<file path="config.mk">
export PLATFORM = asap7
export DESIGN_NAME = bu_mul_stage
export DESIGN_NICKNAME = d
export VERILOG_FILES = /design/src/rtl/bu_mul_stage.sv
export SDC_FILE = /design/constraint.sdc
export NUM_CORES = 1
export LEC_CHECK = 0
export BUFFER_PORTS_ARGS = -buffer_cell BUFx2_ASAP7_75t_R
export CAP_MARGIN = 30
export CORE_ASPECT_RATIO = 0.9
export CORE_MARGIN = 0.75
export CORE_UTILIZATION = 65
export CORNER = TC
export CTS_CLUSTER_SIZE = 24
export DETAILED_ROUTE_END_ITERATION = 10
export GPL_TIMING_DRIVEN = 0
export PLACE_DENSITY = 0.87
export SETUP_SLACK_MARGIN = 5.0
export SYNTH_ARGS = -nofsm -noshare
export SYNTH_HDL_FRONTEND = slang
export SYNTH_SLANG_ARGS = --single-unit
</file>
<file path="constraint.sdc">
# times in ps, capacitances in fF
create_clock -name clk -period 1775 [get_ports clk]
set_clock_uncertainty 10 [all_clocks]
set_input_delay 355 -clock clk [delete_from_list [all_inputs] [get_ports clk]]
set_output_delay 355 -clock clk [all_outputs]
set_load 5 [all_outputs]
</file>
<file path="src/rtl/bu_mul_stage.sv">
// -----------------------------------------------------------------------------
// bu_mul_stage
//   Pipelined multiply front end of the butterfly unit. Each accepted
//   coefficient/twiddle pair (a, b) plus a sideband tag travels through two
//   register stages:
//     S1 : registers a, b and the tag
//     S2 : registers the full 32-bit unsigned product a*b and the tag
//   The S2 registers drive c / out_tag / out_valid directly, so this stage
//   can feed barrett_reduction's 32-bit input without any input-to-output
//   combinational path. Backpressure is elastic: an empty S2 always fills
//   from S1, and each stage holds while its successor cannot take data.
//
// Ports
//   clk        : clock, all state changes on the rising edge
//   rst        : synchronous active-high reset
//   in_valid   : operand pair valid
//   in_ready   : stage can accept an operand pair this cycle
//   a, b       : 16-bit coefficient / twiddle operands
//   in_tag     : sideband tag travelling with the pair
//   out_valid  : product valid
//   out_ready  : downstream consumer accepts the product
//   c          : product a*b, zero-extended to 32 bits
//   out_tag    : tag belonging to the product on c
//   range_err  : sticky flag, an accepted operand was >= Q
//   prod_cnt   : number of products handed off, wraps at 2^16
// -----------------------------------------------------------------------------
module bu_mul_stage #(
  parameter int unsigned Q     = 3329,
  parameter int unsigned TAG_W = 8
) (
  input  logic             clk,
  input  logic             rst,
  input  logic             in_valid,
  output logic             in_ready,
  input  logic [15:0]      a,
  input  logic [15:0]      b,
  input  logic [TAG_W-1:0] in_tag,
  output logic             out_valid,
  input  logic             out_ready,
  output logic [31:0]      c,
  output logic [TAG_W-1:0] out_tag,
  output logic             range_err,
  output logic [15:0]      prod_cnt
);

  localparam logic [31:0] Q_W = 32'(Q);

  // True when an operand is not a canonical residue mod Q.
  function automatic logic not_canonical(input logic [15:0] v);
    return (32'(v) >= Q_W);
  endfunction

  logic             s1_valid_r;
  logic [15:0]      s1_a_r;
  logic [15:0]      s1_b_r;
  logic [TAG_W-1:0] s1_tag_r;
  logic             s2_valid_r;
  logic [31:0]      s2_c_r;
  logic [TAG_W-1:0] s2_tag_r;
  logic             range_err_r;
  logic [15:0]      prod_cnt_r;

  logic s2_adv_s;
  logic s1_adv_s;
  logic in_fire_s;
  logic out_fire_s;
  logic op_bad_s;

  // Handshake decode: advance enables depend only on valid bits and
  // out_ready, never on in_valid.
  always_comb begin
    s2_adv_s   = ~s2_valid_r | out_ready;
    s1_adv_s   = ~s1_valid_r | s2_adv_s;
    in_fire_s  = in_valid & s1_adv_s;
    out_fire_s = s2_valid_r & out_ready;
    op_bad_s   = not_canonical(a) | not_canonical(b);
  end

  // Valid bits for both stages; cleared on reset so no stale product leaks.
  always_ff @(posedge clk) begin
    if (rst) begin
      s1_valid_r <= 1'b0;
      s2_valid_r <= 1'b0;
    end else begin
      if (s1_adv_s) begin
        s1_valid_r <= in_valid;
      end
      if (s2_adv_s) begin
        s2_valid_r <= s1_valid_r;
      end
    end
  end

  // S1 operand and tag capture; data only, no reset needed.
  always_ff @(posedge clk) begin
    if (in_fire_s) begin
      s1_a_r   <= a;
      s1_b_r   <= b;
      s1_tag_r <= in_tag;
    end
  end

  // S2 product and tag; zeroed on reset because they are visible outputs.
  always_ff @(posedge clk) begin
    if (rst) begin
      s2_c_r   <= 32'd0;
      s2_tag_r <= '0;
    end else if (s2_adv_s && s1_valid_r) begin
      s2_c_r   <= 32'(s1_a_r) * 32'(s1_b_r);
      s2_tag_r <= s1_tag_r;
    end
  end

  // Sticky range flag, set on acceptance of any non-canonical operand.
  always_ff @(posedge clk) begin
    if (rst) begin
      range_err_r <= 1'b0;
    end else if (in_fire_s && op_bad_s) begin
      range_err_r <= 1'b1;
    end
  end

  // Handoff counter, wraps silently.
  always_ff @(posedge clk) begin
    if (rst) begin
      prod_cnt_r <= 16'd0;
    end else if (out_fire_s) begin
      prod_cnt_r <= prod_cnt_r + 16'd1;
    end
  end

  assign in_ready  = s1_adv_s;
  assign out_valid = s2_valid_r;
  assign c         = s2_c_r;
  assign out_tag   = s2_tag_r;
  assign range_err = range_err_r;
  assign prod_cnt  = prod_cnt_r;

endmodule

</file>
==> results of run 1 <==
critical path, cell delays in order, from the launching register on:
cell and delay, ps:
DFFHQNx1 55, BUFx2 34, BUFx2 45, BUFx2 50
NOR2x1 26, FAx1 46, INVx1 20, FAx1 58
OR3x1 37, INVx1 17, FAx1 72, XOR2x2 50
FAx1 62, MAJx2 40, INVx1 12, FAx1 25
INVx1 21, FAx1 31, MAJx2 42, OA221x2 39
OR3x1 35, AO21x1 29, AO21x1 28, OA22x2 34
OR4x1 34, OA211x2 36
where the power goes:
part | leakage, uW | internal (uW) | switching, uW
Combinational | 0.115 | 521 | 519
Clock | 0.00208 | 12.7 | 25.5
Sequential | 0.0224 | 79.5 | 4.48
Total | 0.139 | 613 | 549
area by class of cell:
type | instances | area share [%]
clock buffer | 10 | 0.5443
multi-input combinational | 1005 | 65.80
tap | 114 | 1.748
clock inverter | 6 | 0.5749
sequential | 99 | 15.18
timing repair buffer | 101 | 3.871
inverter | 376 | 8.647
buffer | 95 | 3.641
cell usage in the layout, fill, tap and decap left out, types with 2 or more instances in the layout:
master,Yosys,final
XNOR2x2,80,80
OR4x1,22,22
XOR2x2,42,42
INVx1,376,376
DFFHQNx1,99,99
OAI21x1,9,9
NAND2x1,51,51
BUFx2,95,196
AND3x1,26,26
OR5x1,5,5
AO21x1,57,57
AOI211x1,6,6
NOR2x1,312,312
OA22x2,6,6
NAND3x1,3,3
OR2x2,38,38
FAx1,193,193
BUFx4,0,9
OR3x1,22,22
AOI21x1,7,7
CKINVDCx5p33,0,2
AND2x2,26,26
OA211x2,39,39
OA21x2,17,17
MAJx2,28,28
INVx6,0,3
AND4x1,2,2
AO22x1,2,2
NOR3x1,4,4
layer usage:
metal,track usage [%],part of all wire (%),up-vias
M2,31.93,34,6755
M7,0,0,-
M1,-,-,4457
M3,26.28,49,915
M5,1.537,1.4,2
M6,0,0,0
M4,4.088,16,70
flip-flops by register name, summed over array words and instances, names as in the netlist:
signal	cells
s1_b_r	16
c	32
out_tag	8
range_err	1
s1_a_r	16
prod_cnt	16
out_valid	1
s1_valid_r	1
s1_tag_r	8
cells by family after synthesis:
kind of cell    share of synthesized area [%]
simple gates                            25.85
buf+inv                                 13.18
fa+ha+maj                               24.28
compound gates                          9.288
xor+xnor                                11.13
flops                                   16.27
through the flow:
stage / setup slack, ps / std cells / hold WS, ps
2_1_floorplan: 865.6 / 1575 / 48.60
3_3_place_gp: 806.8 / 1790 / 51.48
3_5_place_dp: 791.3 / 1790 / 52.38
4_1_cts: 784.9 / 1806 / 51.73
5_1_grt: 733.5 / 1806 / 53.59
6_report: 780.2 / 1806 / 51.76
path summary, 6_finish.rpt:
check,start,end,slack (ps),cells after the start
max,s1_a_r[0]$_DFFE_PP_,c[30]$_SDFFE_PP0P_,780,25
min,c[31]$_SDFFE_PP0P_,c[31]$_SDFFE_PP0P_,52,1
max reg2reg,s1_a_r[0]$_DFFE_PP_,c[30]$_SDFFE_PP0P_,780,25
min reg2reg,c[31]$_SDFFE_PP0P_,c[31]$_SDFFE_PP0P_,52,1
==> metrics.md, run 1 <==
| Metric | Value |
|---|---|
| Status | finished clean |
| Nets | 1924 |
| Most common library cells after synthesis | INVx1, NOR2x1, FAx1 |
| Crit path DAT | 1052 ps |
| Layout cell share with drive strength beyond 1 | slightly below 30% |
| CTS tree | done |
| Worst Path Max Fanout | 10 |
| Most common cell in the netlist | INVx1 |
| DP Area | between 150 and 200 sq um |
| Syn Inst Count | around 1.6k |
| Cell Rows | 57 |
| Worst setup SP type | register |
| Slew @ Worst Pin | between 150 and 200 ps |
| Critical path endpoint category | register |
| Routed wire length per instance | around 1.9 microns |
| DP Wirelength | between 2000 and 3000 microns |
| Post-route cell area | approximately 190 sq um |
| WL final | around 3300 microns |
| Cells resized by post-CTS repair | 0 |
| Dominant cells by area after synthesis | FAx1, DFFHQNx1, NOR2x1 |
| Via count | 12.20k |
| Endpoints failing setup | 0 |
| Crit path kind | reg -> reg |
| Fill count | around 1.4k |
| Post-CTS setup buffers | 0 |
| Clk Latency, worst-skew pair | between 70 and 80 ps |
| M2 wire length | about 1100 microns |
| Die Area | roughly 320 sq um |
| P_leak | approximately 0.14 uW |
| IO Port Bufs | between 100 and 150 |
| Growth of design area from synthesis to finish | 7.225% |
| Drt drc | 0 |
| Synth Warn # | 1 |
| Synthesized flop and latch total | just under 100 |
| Setup_tns | 0 ps |
| Power, Total | between 1000 and 1500 uW |
| Total track usage | a little over an eighth |
| Post-synth top area share | 22.21% |
| RSZ-0062 raised after global routing | false |
| Initial Utilization | between 60 and 70% |
| GRT overflow | 0 |
| Largest net degree at the start of global routing | 19 |
| Top FF cell, synth | DFFHQNx1 |
| Clk slew on worst S/H paths | between 30 and 40 ps |
| Achievable Freq | roughly 1000 MHz |
| Clk sinks | a little under 100 |
| Asr flop ratio synth | 0% |
| Die height | approximately 17 microns |
| Mapped cell area | ~180 sq um |
| Multi-input gate area | roughly 130 sq um |
| First drt pass iteration count | 4 |
| Placer Congestion | around 0.60 |
| Max cap viols | 0 |
| Vias in the first global route | ~12k |
| Final hold viol count | 0 |
| Vias per inst | a little under 7 |
| Worst relative slew slack | between 40% and 50% |
| Ant diodes | 0 |
| DIE WIDTH | approximately 19 microns |
| HP Class | reg -> reg |
| Root buf cell | BUFx4 |
| Clk buf depth | 2 |
| DR WL M4 | 523 microns |
| Cell taking the most area after synthesis | FAx1 |
| Fin crit share | between 50% and 60% |
| Power Dens Cells | about 6100 nW/um^2 |
| Max VDD drop | around 4300 uV |
| Io pins | 103 |
| CP required | 1832 ps |
| Core region area | roughly 270 sq um |
| Htree depth | 3 |
| Synthesized area per cell | 0.1126 sq um |
| Num CTS Buffers | 9 |
| Synth Net Count | about 1.8k |
| CTS Hold Bufs | 0 |
| Max-slew violation count | 0 |
| Storage cell area | around 29 sq um |
| Yosys cell types | 34 |
| Sequential area share after synthesis | between 15 and 20% |
| Routed Antenna Nets | 0 |
| First-pass GRT wire length | ~5600 microns |
| First DRT Iteration DRCs | ~280 |
| Util after Layout | ~70% |
| Min Tclk post-route | 994.8 ps |
| M3 wire len | approximately 1600 microns |
No activity file was read; power rests on OpenSTA's default activity.
==> run 2, diff against run 1 <==
--- a/config.mk
+++ b/config.mk
@@ -9,12 +9,12 @@
 export CAP_MARGIN = 30
 export CORE_ASPECT_RATIO = 0.9
 export CORE_MARGIN = 0.75
-export CORE_UTILIZATION = 65
+export CORE_UTILIZATION = 56
 export CORNER = TC
 export CTS_CLUSTER_SIZE = 24
 export DETAILED_ROUTE_END_ITERATION = 10
 export GPL_TIMING_DRIVEN = 0
-export PLACE_DENSITY = 0.87
+export PLACE_DENSITY = 0.8
 export SETUP_SLACK_MARGIN = 5.0
 export SYNTH_ARGS = -nofsm -noshare
 export SYNTH_HDL_FRONTEND = slang
==> constraint.sdc (replaced) <==
# times in ps, capacitances in fF
create_clock -name clk -period 870 [get_ports clk]
set_clock_uncertainty 10 [all_clocks]
set_input_delay 174 -clock clk [delete_from_list [all_inputs] [get_ports clk]]
set_output_delay 174 -clock clk [all_outputs]
set_load 5 [all_outputs]
==> metrics.md, run 2 (synthesis gave the netlist of run 1 again) <==
| Metric | Value |
|---|---|
| Clk Latency, worst-skew pair | 72 ps (about the same) |
| DP Wirelength | 2961 microns (+2.3%) |
| Cell Rows | 62 (+8.8%) |
| Via count | 12.89k (+5.7%) |
| DR WL M4 | 531 microns (+1.5%) |
| Ant diodes | 0 (unchanged) |
| Achievable Freq | 1167 MHz (+16%) |
| Nets | 2027 (+5.4%) |
| Clk sinks | 99 (unchanged) |
| Endpoints failing setup | 0 (unchanged) |
| Worst Reg-to-Reg Cells | 25 (unchanged) |
| Number of flip-flops in the largest register | 32 (unchanged) |
| Vias in the first global route | 12.21k (+3.5%) |
| Routed Antenna Nets | 0 (unchanged) |
| Htree depth | 3 (unchanged) |
| Vias per inst | 6.718 (-0.55%) |
| IO Port Bufs | 101 (unchanged) |
| R2r setup slk | 13 ps (-767 ps) |
| Crit path capture | c[30]$_SDFFE_PP0P_ |
| Reg-to-Reg Start | s1_b_r[1]$_DFFE_PP_ |
| Fin crit share | 98.45% (+42 points) |
| DIE WIDTH | 20.26 microns (+7.1%) |
| Max-slew violation count | 0 (unchanged) |
| Core region area | 313.7 sq um (+17%) |
| Die height | 18.38 microns (+7.1%) |
| Delay-heaviest family, CP | adder cells |
| First DRT Iteration DRCs | 297 (+6.5%) |
| CTS tree | done |
| Max cap viols | 0 (unchanged) |
| HP Class | reg -> reg |
| First-pass GRT wire length | 5936 microns (+5.3%) |
| First drt pass iteration count | 4 (unchanged) |
| Final hold viol count | 0 (unchanged) |
| M3 wire len | 1850 microns (+12%) |
| Slew @ Worst Pin | 152.5 ps (-9.142 ps) |
| Worst Path Max Fanout | 4 (-6) |
| CTS Hold Bufs | 0 (unchanged) |
| Growth of design area from synthesis to finish | 16.01% |
| Most frequent cells in the layout | INVx1, NOR2x1, FAx1 |
| RSZ-0062 raised after global routing | true |
| Clk buf depth | 2 (unchanged) |
| CP most frequent cell | FAx1 |
| CP max stage delay | 60 ps (-11 ps) |
| Routed wire length per instance | 1.941 microns (+4.7%) |
| Placer Congestion | 0.6173 (+3.2%) |
| Most common cell after layout, fill and taps aside | INVx1 |
| Worst path depth | 25 (unchanged) |
| WL final | 3725 microns (+11%) |
| Placed cells | 1800 (+0.56%) |
| Min Tclk post-route | 856.6 ps (-138.2 ps) |
| Fill count | 1500 (+11%) |
| Clk slew on worst S/H paths | 33 ps (about the same) |
| Crit path DAT | 917 ps (-135 ps) |
| Drt drc | 0 (unchanged) |
| Crit path kind | reg -> reg |
| Buf/Inv on CP | 7 (unchanged) |
| GRT overflow | 0 (unchanged) |
| Total track usage | 12.18% (-0.89 points) |
| M2 wire length | 1282 microns (+14%) |
| Critical path endpoint category | register |
| Initial Utilization | 56.55% (-9.7 points) |
| Root buf cell | BUFx4 |
| Io pins | 103 (unchanged) |
| CP Launch Point | s1_b_r[1]$_DFFE_PP_ |
| Worst relative slew slack | 52.33% (+2.9 points) |
| Largest net degree at the start of global routing | 19 (unchanged) |
| Worst setup SP type | register |
| Crit-path slowest cell | FAx1 |
| Num CTS Buffers | 9 (unchanged) |
| Die Area | 372.5 sq um (+15%) |
| Status | finished clean |
| Cell Count, Final, Fillers Out | 1919 (+6.3%) |
| CP required | 930 ps (-902 ps) |
| Worst R2R End | c[30]$_SDFFE_PP0P_ |
| Layout cell share with drive strength beyond 1 | 33.76% (+4.7 points) |
[run 2: cell count changes in the layout (fill, tap and decap cells not counted), moves of 2 or more]
| cell | before | now |
|---|---|---|
| INVx1 | 376 | 373 |
| BUFx6f | 0 | 37 |
| NOR2x1 | 312 | 305 |
| BUFx3 | 0 | 118 |
| BUFx12f | 0 | 9 |
| INVx2 | 0 | 3 |
| NOR2x2 | 0 | 7 |
| BUFx2 | 196 | 131 |
| BUFx4f | 1 | 3 |
| BUFx24 | 0 | 3 |
| INVx6 | 3 | 1 |
[run 2: final cells by class]
type	instances	area (sq um)	share of cell area, %
plain buffers	94	11.43	5.555
inverters	376	16.49	8.013
repair buffers	205	16.65	8.091
multi-input cells	1005	125.6	61.04
flip-flops and latches	99	28.87	14.03
clock inverters	4	0.8894	0.4322
well taps	124	3.616	1.757
clock buffers	12	2.231	1.084
[run 2: how the worst min path moves through the flow]
| stage | startpoint | to | slack, ps | cells after the start |
|---|---|---|---|---|
| 2_1_floorplan | c[31]$_SDFFE_PP0P_ | c[31]$_SDFFE_PP0P_ | 49 | 1 |
| 3_3_place_gp | c[31]$_SDFFE_PP0P_ | c[31]$_SDFFE_PP0P_ | 52 | 1 |
| 3_5_place_dp | c[31]$_SDFFE_PP0P_ | c[31]$_SDFFE_PP0P_ | 53 | 1 |
| 4_1_cts | c[31]$_SDFFE_PP0P_ | c[31]$_SDFFE_PP0P_ | 52 | 1 |
| 5_1_grt | c[31]$_SDFFE_PP0P_ | c[31]$_SDFFE_PP0P_ | 54 | 1 |
| 6_report | c[31]$_SDFFE_PP0P_ | c[31]$_SDFFE_PP0P_ | 52 | 1 |
[run 2: what timing repair did]
action	in CTS	in global routing
hold endpoints to repair	0	0
pin swaps	29	58
setup buffers	60	45
gates cloned	0	1
setup endpoints to repair	13	13
gates resized for setup	66	77
[run 2: stage by stage]
stage          TNS [ps]  utilization (%)  setup slack (ps)  instance area [sq um]  hold WS (ps)
2_1_floorplan         0                -             6.189                  178.3         48.60
3_3_place_gp     -396.5            60.33            -55.76                  189.2         51.74
3_5_place_dp     -553.3            60.33            -70.13                  189.2         52.74
4_1_cts               0            63.61             4.799                  199.5         52.16
5_1_grt          -39.39            65.60            -17.27                  205.8         53.84
6_report              0            65.60             13.45                  205.8         51.51
[run 2: metal layers]
metal  track usage (%)  share of wire (%)
M4               3.798                 14
M7                   0                  0
M5               1.479                1.6
M2               30.06                 34
M3               24.11                 50
M6                   0              0.054
Power of run 2 is left out: the tool's default activity adds up to more than one toggle a clock period on the data nets, which glitch-free logic cannot reach.
==> run 3, diff against run 2 <==
--- a/config.mk
+++ b/config.mk
@@ -5,6 +5,7 @@
 export SDC_FILE = /design/constraint.sdc
 export NUM_CORES = 1
 export LEC_CHECK = 0
+export ABC_AREA = 1
 export BUFFER_PORTS_ARGS = -buffer_cell BUFx2_ASAP7_75t_R
 export CAP_MARGIN = 30
 export CORE_ASPECT_RATIO = 0.9
==> metrics.md, run 3 <==
| Metric | Value |
|---|---|
| Most common cell after layout, fill and taps aside | INVx1 |
| Routed wire length per instance | 1.723 microns (-11%) |
| Hold_ws | 41.45 ps (-10.06 ps) |
| Cell Rows | 63 (+1.6%) |
| Most common library cells after synthesis | INVx1, NOR2x1, FAx1 |
| DR WL M4 | 450 microns (-15%) |
| Yosys cell types | 38 (+12%) |
| Core region area | 322.4 sq um (+2.8%) |
| Power Dens Cells | approximately 12000 nW/um^2 |
| Most common cell in the netlist | INVx1 |
| CTS tree | done |
| Layout cell share with drive strength beyond 1 | 24.56% (-9.2 points) |
| Worst relative slew slack | 54.74% (+2.4 points) |
| GR Util M2 | 28.41% (-1.6 points) |
| Nets | 2011 (-0.79%) |
| Io pins | 103 (unchanged) |
| Worst Reg-to-Reg Cells | 24 (-4.0%) |
| Htree depth | 3 (unchanged) |
| HP Class | reg -> reg |
| Cell Count, Final, Fillers Out | 1905 (-0.73%) |
| Worst R2R End | c[28]$_SDFFE_PP0P_ |
| Routing usage on M4 | 3.022% (-0.78 points) |
| Max cap viols | 0 (unchanged) |
| Die height | 18.58 microns (+1.1%) |
| Switching power | approximately 1200 uW |
| GRT busiest layer | M2 |
| Via count | 12.27k (-4.8%) |
| Synth Warn # | 1 (unchanged) |
| Routed Antenna Nets | 0 (unchanged) |
| Sequential area share after synthesis | 15.90% (-0.38 points) |
| Max-slew violation count | 0 (unchanged) |
| Crit path DAT | 878 ps (-39 ps) |
| Power, Total | 2315 uW |
| P_leak | between 0.1 and 0.15 uW |
| Endpoints failing setup | 0 (unchanged) |
| Clk sinks | 99 (unchanged) |
| Hold Startpoint | out_tag[2]$_SDFFE_PP0P_ |
| Clk Latency, worst-skew pair | 71 ps (about the same) |
| CTS Hold Bufs | 0 (unchanged) |
| Syn Inst Count | 1656 (+5.1%) |
| Vias per inst | 6.440 (-4.1%) |
| Total track usage | 11.20% (-0.98 points) |
| First-pass GRT wire length | 5597 microns (-5.7%) |
| Slew @ Worst Pin | 144.8 ps (-7.692 ps) |
| First DRT Iteration DRCs | 279 (-6.1%) |
| Asr flop ratio synth | 0% (unchanged) |
| Placed cells | 1882 (+4.6%) |
| Top FF cell, synth | DFFHQNx1 |
| Synthesized area per cell | 0.1097 sq um (-2.6%) |
| Cell taking the most area after synthesis | FAx1 |
| Die Area | 380.6 sq um (+2.2%) |
| IO Port Bufs | 100 (-0.99%) |
| Final hold viol count | 0 (unchanged) |
| Crit path kind | reg -> reg |
| Placer Congestion | 0.6136 (-0.60%) |
| Sw Share | 50.67% |
| Storage cell area | 28.87 sq um (unchanged) |
| GRT overflow | 0 (unchanged) |
| Num CTS Buffers | 9 (unchanged) |
| Clock share of power | around 3.8% |
| Status | finished clean |
| Critical path endpoint category | register |
| Multi-input gate area | 127.7 sq um (+1.7%) |
| M3 wire len | 1586 microns (-14%) |
| Ant diodes | 0 (unchanged) |
| Endpoint, Worst Hold | out_tag[2]$_SDFFE_PP0P_ |
| Fill count | 1724 (+15%) |
| Synth Net Count | 1893 (+4.5%) |
| Synthesized flop and latch total | 99 (unchanged) |
| Vias in the first global route | 12.02k (-1.6%) |
| Clk buf depth | 2 (unchanged) |
| WL final | 3283 microns (-12%) |
| First drt pass iteration count | 4 (unchanged) |
| DIE WIDTH | 20.48 microns (+1.1%) |
| Post-route cell area | 196.1 sq um (-4.7%) |
| GR Util M3 | 21.89% (-2.2 points) |
| CP required | 917 ps (-14 ps) |
| RSZ-0062 raised after global routing | false |
| Largest net degree at the start of global routing | 19 (unchanged) |
| Mapped cell area | 181.6 sq um (+2.4%) |
| Fin crit share | 95.59% (-2.9 points) |
| Post-synth top area share | 21.69% (-0.52 points) |
| Achievable Freq | 1203 MHz (+3.0%) |
| Clk slew on worst S/H paths | 32 ps (about the same) |
| Max VDD drop | between 7000 and 8000 uV |
| Setup_tns | 0 ps (unchanged) |
| M2 wire length | 1196 microns (-6.7%) |
| Flop pwr share | approximately 7.3% |
| Drt drc | 0 (unchanged) |
| Initial Utilization | 56.33% (-0.22 points) |
| DP Wirelength | 2940 microns (-0.70%) |
| Growth of design area from synthesis to finish | 8.005% |
| R2r setup slk | 38 ps (+25 ps) |
| DP Area | 192.6 sq um (+1.8%) |
| Pint | 1142 uW |
| Worst Path Max Fanout | 10 (+6) |
| Logic pwr share | around nine tenths |
| Hold Crit Depth | 1 (unchanged) |
| Root buf cell | BUFx4 |
| Number of flip-flops in the largest register | 32 (unchanged) |
| Worst setup SP type | register |
| Dominant cells by area after synthesis | FAx1, NOR2x1, DFFHQNx1 |
| Most frequent cells in the layout | INVx1, NOR2x1, FAx1 |
| Reg-to-Reg Start | s1_b_r[12]$_DFFE_PP_ |
| Min Tclk post-route | 831.6 ps (-24.96 ps) |
[run 3: what timing repair did]
item | 4_1_cts | 5_1_grt
gates cloned | 0 | 0
setup buffers | 6 | 8
pin swaps | 4 | 7
setup endpoints to repair | 3 | 8
resized for setup | 0 | 25
endpoints found under the hold margin | 0 | 0
[run 3: worst max path at each step]
stage,from,endpoint
2_1_floorplan,s1_a_r[2]$_DFFE_PP_,c[28]$_SDFFE_PP0P_
3_3_place_gp,s1_b_r[6]$_DFFE_PP_,c[28]$_SDFFE_PP0P_
3_5_place_dp,s1_a_r[3]$_DFFE_PP_,c[28]$_SDFFE_PP0P_
4_1_cts,s1_a_r[7]$_DFFE_PP_,c[28]$_SDFFE_PP0P_
5_1_grt,s1_b_r[12]$_DFFE_PP_,c[28]$_SDFFE_PP0P_
6_report,s1_b_r[12]$_DFFE_PP_,c[28]$_SDFFE_PP0P_
[run 3: per-stage QoR]
stage / worst slack, ps / util, %
after floorplan: 69.76 / -
after global placement: 12.16 / 59.73
after detailed placement: -5.799 / 59.73
after CTS: 8.114 / 60.64
after global routing: 0.6407 / 60.84
final: 38.40 / 60.84
[run 3: power groups by stage]
| stage | Combinational [uW] | Clock (uW) | Sequential, uW |
|---|---|---|---|
| final | 2060 | 87.5 | 168 |
| after floorplan | 1840 | 0 | 173 |
| after detailed placement | 1990 | 0 | 174 |
| after global placement | 1970 | 0 | 174 |
| after global routing | 2170 | 93.0 | 169 |
| after CTS | 2010 | 88.7 | 168 |
[run 3: final cells by class]
cell class	instances	area share, %
flip-flops and latches	99	14.72
plain buffers	80	3.367
multi-input cells	1051	65.10
inverters	419	9.366
repair buffers	114	4.341
well taps	126	1.873
clock buffers	11	0.7285
clock inverters	5	0.5055
[run 3: cell families after synthesis]
family | Yosys count | share of synthesized area [%]
flops | 99 | 15.90
compound gates | 233 | 13.32
xor+xnor | 113 | 10.01
simple gates | 511 | 25.22
fa+ha+maj | 194 | 21.76
buf+inv | 506 | 13.79
[run 3: routing by layer]
layer / vias up / share of wire [%]
M1: 4618 / -
M2: 6841 / 36
M3: 755 / 48
M4: 54 / 14
M5: 0 / 1.6
M6: 0 / 0
M7: - / 0
[run 3: critical path, cell delays in order (launching register included)]
cell,delay (ps)
DFFHQNx1,54
BUFx2,38
BUFx2,51
NOR2x1,25
FAx1,44
INVx1,20
FAx1,47
INVx1,22
FAx1,56
INVx1,26
FAx1,41
INVx1,20
FAx1,56
INVx1,19
FAx1,62
XOR2x2,45
NAND2x1,25
INVx1,17
NAND2x1,13
AND2x2,22
OAI21x1,14
AO21x1,29
AOI21x1,15
XOR2x2,30
AOI21x1,12
